File: config.mk
export PLATFORM = ihp-sg13g2
export DESIGN_NAME = cpu_mem_bridge
export DESIGN_NICKNAME = d
export VERILOG_FILES = /design/src/rtl/cpu_mem_bridge.sv
export SDC_FILE = /design/constraint.sdc
export NUM_CORES = 1
export LEC_CHECK = 0
export BUFFER_PORTS_ARGS = -buffer_cell sg13g2_buf_2
export CORE_AREA = 25 25 169 172
export DETAILED_ROUTE_END_ITERATION = 16
export DIE_AREA = 0 0 194 197
export PLACE_DENSITY = 0.88
export SYNTH_ARGS = -nofsm -noshare
export SYNTH_HDL_FRONTEND = slang
export SYNTH_SLANG_ARGS = --single-unit
export TNS_END_PERCENT = 1
File: constraint.sdc
create_clock -name clock -period 2.6 [get_ports clock]
set_clock_uncertainty 0.1 [all_clocks]
set_input_delay 0.52 -clock clock [delete_from_list [all_inputs] [get_ports clock]]
set_output_delay 0.52 -clock clock [all_outputs]
set_load 0.05 [all_outputs]
File: src/rtl/cpu_mem_bridge.sv
// Boot-and-memory bridge: copies the program ROM into RAM after reset, then serves
// CPU read/write requests with fixed wait cycles and snoops writes on watch addresses.
module cpu_mem_bridge #(
    parameter int ADDR_BITS     = 16,
    parameter int DATA_BITS     = 16,
    parameter int RAM_ADDR_BITS = 9,
    parameter int ROM_ADDR_BITS = 8,
    parameter int READ_CYCLES   = 1,
    parameter int WRITE_CYCLES  = 2,
    parameter int NUM_WATCH     = 4
) (
    input  logic                           clock,
    input  logic                           rst,
    output logic [ROM_ADDR_BITS-1:0]       out_rom_addr,
    input  logic [DATA_BITS-1:0]           in_rom_data,
    output logic [RAM_ADDR_BITS-1:0]       out_ram_addr,
    output logic [DATA_BITS-1:0]           out_ram_data,
    output logic                           out_ram_write,
    input  logic [DATA_BITS-1:0]           in_ram_data,
    input  logic                           in_cpu_valid,
    input  logic                           in_cpu_write,
    input  logic [ADDR_BITS-1:0]           in_cpu_addr,
    input  logic [DATA_BITS-1:0]           in_cpu_data,
    output logic                           out_cpu_ready,
    output logic [DATA_BITS-1:0]           out_cpu_data,
    output logic                           out_cpu_run,
    output logic                           out_boot_done,
    input  logic [NUM_WATCH*ADDR_BITS-1:0] in_watch_addr,
    output logic [NUM_WATCH*DATA_BITS-1:0] out_watch_data,
    output logic [NUM_WATCH-1:0]           out_watch_hit
);

    localparam int MAX_WAIT = (READ_CYCLES > WRITE_CYCLES) ? READ_CYCLES : WRITE_CYCLES;
    localparam int CNT_W    = (MAX_WAIT < 1) ? 1 : $clog2(MAX_WAIT + 1);
    localparam logic [CNT_W-1:0] READ_LAST  = CNT_W'(READ_CYCLES);
    localparam logic [CNT_W-1:0] WRITE_LAST = CNT_W'(WRITE_CYCLES);

    typedef enum logic [1:0] {TOP_RESET, TOP_COPY, TOP_RUN} top_state_t;
    typedef enum logic [1:0] {ACC_IDLE, ACC_READ, ACC_WRITE} acc_state_t;

    top_state_t                   top_state, top_next;
    acc_state_t                   acc_state, acc_next;
    logic [ROM_ADDR_BITS-1:0]     copy_cnt, copy_next;
    logic [CNT_W-1:0]             wait_cnt, wait_next;
    logic [NUM_WATCH*DATA_BITS-1:0] watch_data, watch_data_next;
    logic [NUM_WATCH-1:0]         watch_hit, watch_hit_next;
    logic                         start;
    logic [RAM_ADDR_BITS-1:0]     lat_addr;
    logic [DATA_BITS-1:0]         lat_data;

    always_ff @(posedge clock) begin
        if (rst) begin
            top_state  <= TOP_RESET;
            acc_state  <= ACC_IDLE;
            copy_cnt   <= '0;
            wait_cnt   <= '0;
            watch_data <= '0;
            watch_hit  <= '0;
        end else begin
            top_state  <= top_next;
            acc_state  <= acc_next;
            copy_cnt   <= copy_next;
            wait_cnt   <= wait_next;
            watch_data <= watch_data_next;
            watch_hit  <= watch_hit_next;
        end
    end

    // Request latch: only meaningful while a READ/WRITE is in flight, so no reset.
    always_ff @(posedge clock) begin
        if (start) begin
            lat_addr <= in_cpu_addr[RAM_ADDR_BITS-1:0];
            lat_data <= in_cpu_data;
        end
    end

    always_comb begin
        top_next        = top_state;
        acc_next        = acc_state;
        copy_next       = copy_cnt;
        wait_next       = wait_cnt;
        watch_data_next = watch_data;
        watch_hit_next  = '0;
        start           = 1'b0;
        out_rom_addr    = '0;
        out_ram_addr    = '0;
        out_ram_data    = '0;
        out_ram_write   = 1'b0;
        out_cpu_ready   = 1'b0;
        out_cpu_data    = '0;
        out_cpu_run     = 1'b0;
        out_boot_done   = 1'b0;

        case (top_state)
            TOP_RESET: begin
                top_next  = TOP_COPY;
                copy_next = '0;
            end
            TOP_COPY: begin
                out_rom_addr  = copy_cnt;
                out_ram_addr  = RAM_ADDR_BITS'(copy_cnt);
                out_ram_data  = in_rom_data;
                out_ram_write = 1'b1;
                copy_next     = copy_cnt + 1'b1;
                if (copy_cnt == {ROM_ADDR_BITS{1'b1}}) begin
                    top_next = TOP_RUN;
                end
            end
            TOP_RUN: begin
                out_cpu_run   = 1'b1;
                out_boot_done = 1'b1;
                case (acc_state)
                    ACC_IDLE: begin
                        // Present the address now so a zero-wait read finds valid RAM data.
                        out_ram_addr = in_cpu_addr[RAM_ADDR_BITS-1:0];
                        if (in_cpu_valid) begin
                            start     = 1'b1;
                            wait_next = '0;
                            acc_next  = in_cpu_write ? ACC_WRITE : ACC_READ;
                            if (in_cpu_write) begin
                                for (int i = 0; i < NUM_WATCH; i++) begin
                                    if (in_watch_addr[i*ADDR_BITS +: ADDR_BITS] == in_cpu_addr) begin
                                        watch_hit_next[i] = 1'b1;
                                        watch_data_next[i*DATA_BITS +: DATA_BITS] = in_cpu_data;
                                    end
                                end
                            end
                        end
                    end
                    ACC_READ: begin
                        out_ram_addr = lat_addr;
                        wait_next    = wait_cnt + 1'b1;
                        if (wait_cnt == READ_LAST) begin
                            out_cpu_ready = 1'b1;
                            out_cpu_data  = in_ram_data;
                            acc_next      = ACC_IDLE;
                        end
                    end
                    ACC_WRITE: begin
                        out_ram_addr  = lat_addr;
                        out_ram_data  = lat_data;
                        out_ram_write = 1'b1;
                        wait_next     = wait_cnt + 1'b1;
                        if (wait_cnt == WRITE_LAST) begin
                            out_cpu_ready = 1'b1;
                            acc_next      = ACC_IDLE;
                        end
                    end
                    default: acc_next = ACC_IDLE;
                endcase
            end
            default: top_next = TOP_RESET;
        endcase
    end

    assign out_watch_data = watch_data;
    assign out_watch_hit  = watch_hit;

endmodule
Word level (Yosys, flattened, before mapping)
Cells that the tools add are included.
- add/sub/neg operators: 2
- multiply operators: 0
- divide/modulo/power cells: 0
- magnitude comparators: 0
- eq/ne operators: 15
- shift operators: 0
- multiplexer cells: 32
- bitwise logic cells: 4
- reduce and logical (&&, ||, !) cells: 13
- operators with widths (kind ; number):
    $eq 16x16->1 ; 4
    $mux 16 ; 4
    $pmux 9 s2 ; 2
    $pmux 16 s2 ; 1
    $reduce_and 5->1 ; 4
    $pmux 8 s2 ; 1
    $mux 1 ; 12
    $mux 2 ; 6
    $pmux 2 s3 ; 2
    $add 8x1->8 const B ; 1
    $eq 8x8->1 const B ; 1
    $mux 8 ; 1
    $ne 2x2->1 const B ; 4
    $eq 2x1->1 const B ; 3
    $eq 2x2->1 const B ; 3
    $reduce_or 5->1 ; 1
    $logic_not 2->1 ; 2
    $not 1->1 ; 4
    $pmux 1 s2 ; 2
    $pmux 2 s2 ; 1
    $reduce_and 4->1 ; 1
    $reduce_bool 2->1 ; 2
    $reduce_and 3->1 ; 1
    $add 2x1->2 const B ; 1
    2 further kinds ; 2
- register bits after elaboration: 107
- latch bits: 0
- RAM bits: 0
- bits in read-only memories: 0
- input bits: 132
- output and inout bits: 121
- word-level logic and storage cells: 77
- memories kept: 0

Depth between registers and ports, before layout
- word-level depth: 4
- mapped depth: 10
- mapped depth without buffers: 6

Least setup slack after synthesis
OpenSTA, ideal clock, no wires.
- path kind: input port to output port
- start point: input in_cpu_addr[1]
- end point: output out_ram_addr[1]
- arrival: 1.270 ns
- setup slack: 0.710 ns
- stages: 4
- cells stage by stage: buf_1 -> mux2_1 -> a22oi_1 -> o21ai_1
- cells in the longest elaborated chain, start to end: 2
- ends and longest elaborated chain (element ; RTL line ; RTL):
    start: declaration ; 22 ; input logic [ADDR_BITS-1:0] in_cpu_addr,
    $pmux 9 s2 ; 112 ; case (acc_state)
    $pmux 9 s2 ; 94 ; case (top_state)
    end: declaration ; 16 ; output logic [RAM_ADDR_BITS-1:0] out_ram_addr,
No other way between the ends.

Worst setup path after layout
- start point: register top_state[1]
- end point: output out_ram_data[9]
- cells in the longest elaborated chain, start to end: 2
- elaborated cells on any way between the ends: 3
- ends and longest elaborated chain (element ; RTL line ; RTL):
    start: declaration ; 41 ; top_state_t top_state, top_next;
    start signal: assignment ; 60 ; top_state <= top_next;
    $eq 2x2->1 / $eq 2x1->1 (equally long branches) ; 94 ;
    $pmux 16 s2 * ; 94 ;
    end: declaration ; 17 ; output logic [DATA_BITS-1:0] out_ram_data,
Every way passes the cells marked *; elsewhere a longest branch is shown, timed or not.

==> metrics <==
status=finished with violations; failing checks=fanout limit; Slew @ Worst Pin=between 0.3 and 0.4 ns; diode count=0; largest cells by area after synthesis=dfrbpq_1 46%, mux2_1 16%, nor2b_1 6.7%; post-route cell area=around 15000 um2; Via Count=5427; placed cell areas=around 14000 um2; min-delay worst type=register to register; pre-CTS setup slack=around 0.35 ns; pins over their fanout limit=1; share of cells above drive strength 1=between 20% and 30%; CP Launch Point=top_state[1]; CTS sink cnt=107; final slew viol count=0; IO buf count=between 200 and 300; Hold Vio Cnt, Final=0; Min Clock Period, post-route=approximately 2.2 ns; CTS buffer count=17; Max VDD drop=7080 uV; CP required=1.98 ns; largest family of logic cells by synthesized area=simple AND/OR/NAND/NOR gates; Yosys warnings=1; PostCTS Resize Cnt=0; achievable frequency=446 MHz; switch share=16.4%; largest net degree at the start of global routing=17; crit path capture=out_ram_data[9]; initial antenna violation count=0; Final Core Density=roughly 73%; R2R cell count=8; Synth top area share=about 46%; postcts setup bufs=0; critical path type=register to primary output; Synth Register Bits=107; number of global-route vias before repair=5687; data arrival time of the critical path=1.62 ns; nets=~1100; Worst R2R End=out_watch_data[4]; most frequent cells in the layout=252 x buf_2, 107 x dfrbpq_1, 107 x tiehi, 99 x mux2_1, 84 x nor2b_1; RSZ-0062 raised after global routing=no; clock root buffer=buf_8; crit path max fanout=8; reg-to-reg startpoint=top_state[1]; final setup vio count=0; hold-fix buffer count after cts=0; slowest stage delay, CP=0.25 ns; sequential share of power=57.1%; power density over the cells=~260 nW/um2; dominant cell type by area after synthesis=dfrbpq_1; most used cell, CP=buf_1; register area=5240 um2; crit start category=register; WL per Instance=about 30 um; DRT Wirelength=30.3 mm; Syn Std Cell Area=11400 um2; area grow syn2layout=31.6%; synthesized-area fraction occupied by xor and xnor cells=under 10%; crit path max-delay cell type=buf_1; Clock H-tree levels=4; Final ANT Viol Nets=0; Placer Congestion=between 0.5 and 0.6; Critical Path End Type=primary output; Core ar.=20600 um2; Site Rows=38; I/O Pins=roughly 250; compound-cell area share of the yosys netlist=approximately 5.3%; sequential-to-total area share from yosys stat=approximately 46%; NetSw=approximately 650 uW; via/cell ratio=5.41; Multi-input gate area=between 5000 and 6000 um2; die width=a little under 200 um; post-route setup TNS=0 ns; logic gate share of total power=7.7%; starting density of the core=a little under three fifths; Int Power=around 3300 uW; first-pass GRT wire length=44.3 mm; TritonCTS clock tree=built; max_cap viols=0; Mapped Cells=630; mux contribution to synthesized area=between 10% and 20%; Leak=0.450 uW; fin crit share=86.2%; Avg Cell Area, Syn=between 15 and 20 um2; Max-slew headroom=~87%; library cells used by synthesis=33; Clk Latency, worst-skew pair=about 0.29 ns; most common cell after layout, fill and taps aside=buf_2; CP cell instances=nand2b_1, nor3_1, buf_1, buf_1, a22oi_1, inv_1, buf_2; Detailed Place HPWL=between 20 and 30 mm; Total GRT Usage=about a tenth; DRC=0; total grt overflow=0; die height=slightly below 200 um; Die ar.=~38000 um2; min setup slack post-route=between 0.3 and 0.4 ns; 1st-iter DRT viols=approximately 450; Worst-path clk slew=roughly 0.030 ns; FF-to-FF setup slack=about 0.51 ns; Fillers=just under 1000; drt pass-1 iters=4; simple-gate share of the synthesized area=17.7%; Tapcell Cnt=0; CTS Buffer Depth=2; clock power share=around a third
==> kinds of logic after synthesis <==
group / after synthesis
other: 1
AOI/OAI and AO/OA: 59
buffers and inverters: 81
xor gates and xnor gates: 66
and+or+nand+nor: 217
muxes: 99
DFF: 107
==> routing by layer <==
| layer | vias up | routed length (um) | track usage (%) |
|---|---|---|---|
| Metal1 | 2856 | - | - |
| Metal2 | 2421 | 16800 | 27.7 |
| Metal3 | 148 | 12300 | 15.2 |
| Metal4 | 2 | 1150 | 0.495 |
| Metal5 | - | 12 | 0 |
==> through the flow <==
stage / hold slack, ns / std cells / power, uW
5_1_grt: 0.233 / 1004 / 4070
2_1_floorplan: 0.196 / 736 / 2450
3_3_place_gp: 0.193 / 982 / 2570
3_5_place_dp: 0.207 / 982 / 2580
4_1_cts: 0.214 / 1004 / 3970
6_report: 0.215 / 1004 / 3960
==> registers in the layout, indices dropped and copies added (netlist names) <==
| register | count |
|---|---|
| top_state | 2 |
| copy_cnt | 8 |
| wait_cnt | 2 |
| out_watch_hit | 4 |
| lat_data | 16 |
| out_watch_data | 64 |
| lat_addr | 9 |
| acc_state | 2 |
==> synthesized netlist by cell type (all sizes together) <==
cell type	number
nand3b	2
xnor2	49
and3	2
nor4	10
mux2	99
a21o	5
or3	1
and2	20
nand3	7
a22oi	27
nand2	21
nand2b	9
o21ai	14
nand4	20
nor2	19
a21oi	12
dfrbpq	107
inv	30
nor2b	84
tiehi	1
nor3	16
and4	5
a221oi	1
or2	1
xor2	17
buf	51
==> critical path: cells and delay by family (launching register included) <==
| kind | cells | cell delay, ns |
|---|---|---|
| DFF | 1 | 0.23 |
| and+or+nand+nor | 2 | 0.35 |
| AOI/OAI and AO/OA | 1 | 0.09 |
| buffers and inverters | 4 | 0.64 |
==> worst min-delay path by stage <==
stage	cells after the start	from	slack (ns)	endpoint
after floorplan	2	copy_cnt[7]	0.20	copy_cnt[7]
after global placement	2	acc_state[0]	0.19	acc_state[0]
after detailed placement	2	acc_state[0]	0.21	acc_state[0]
after CTS	2	acc_state[0]	0.21	acc_state[0]
after global routing	1	lat_data[0]	0.23	lat_data[0]
final	2	acc_state[0]	0.21	acc_state[0]
==> power groups by stage <==
stage	registers, uW	logic (uW)	clock network, uW
3_5_place_dp	2280	299	0
4_1_cts	2260	300	1410
2_1_floorplan	2280	176	0
3_3_place_gp	2280	292	0
6_report	2260	306	1390
5_1_grt	2260	335	1470
==> final cells by class <==
cell class / count / share of cell area (%)
Clock buffer: 17 / 5.01
Clock inverter: 5 / 0.182
Inverter: 30 / 1.13
Multi-Input combinational cell: 441 / 35.9
Sequential cell: 107 / 35.1
Tie cell: 107 / 5.19
Timing Repair Buffer: 297 / 17.5
No activity file was read; power rests on OpenSTA's default activity.
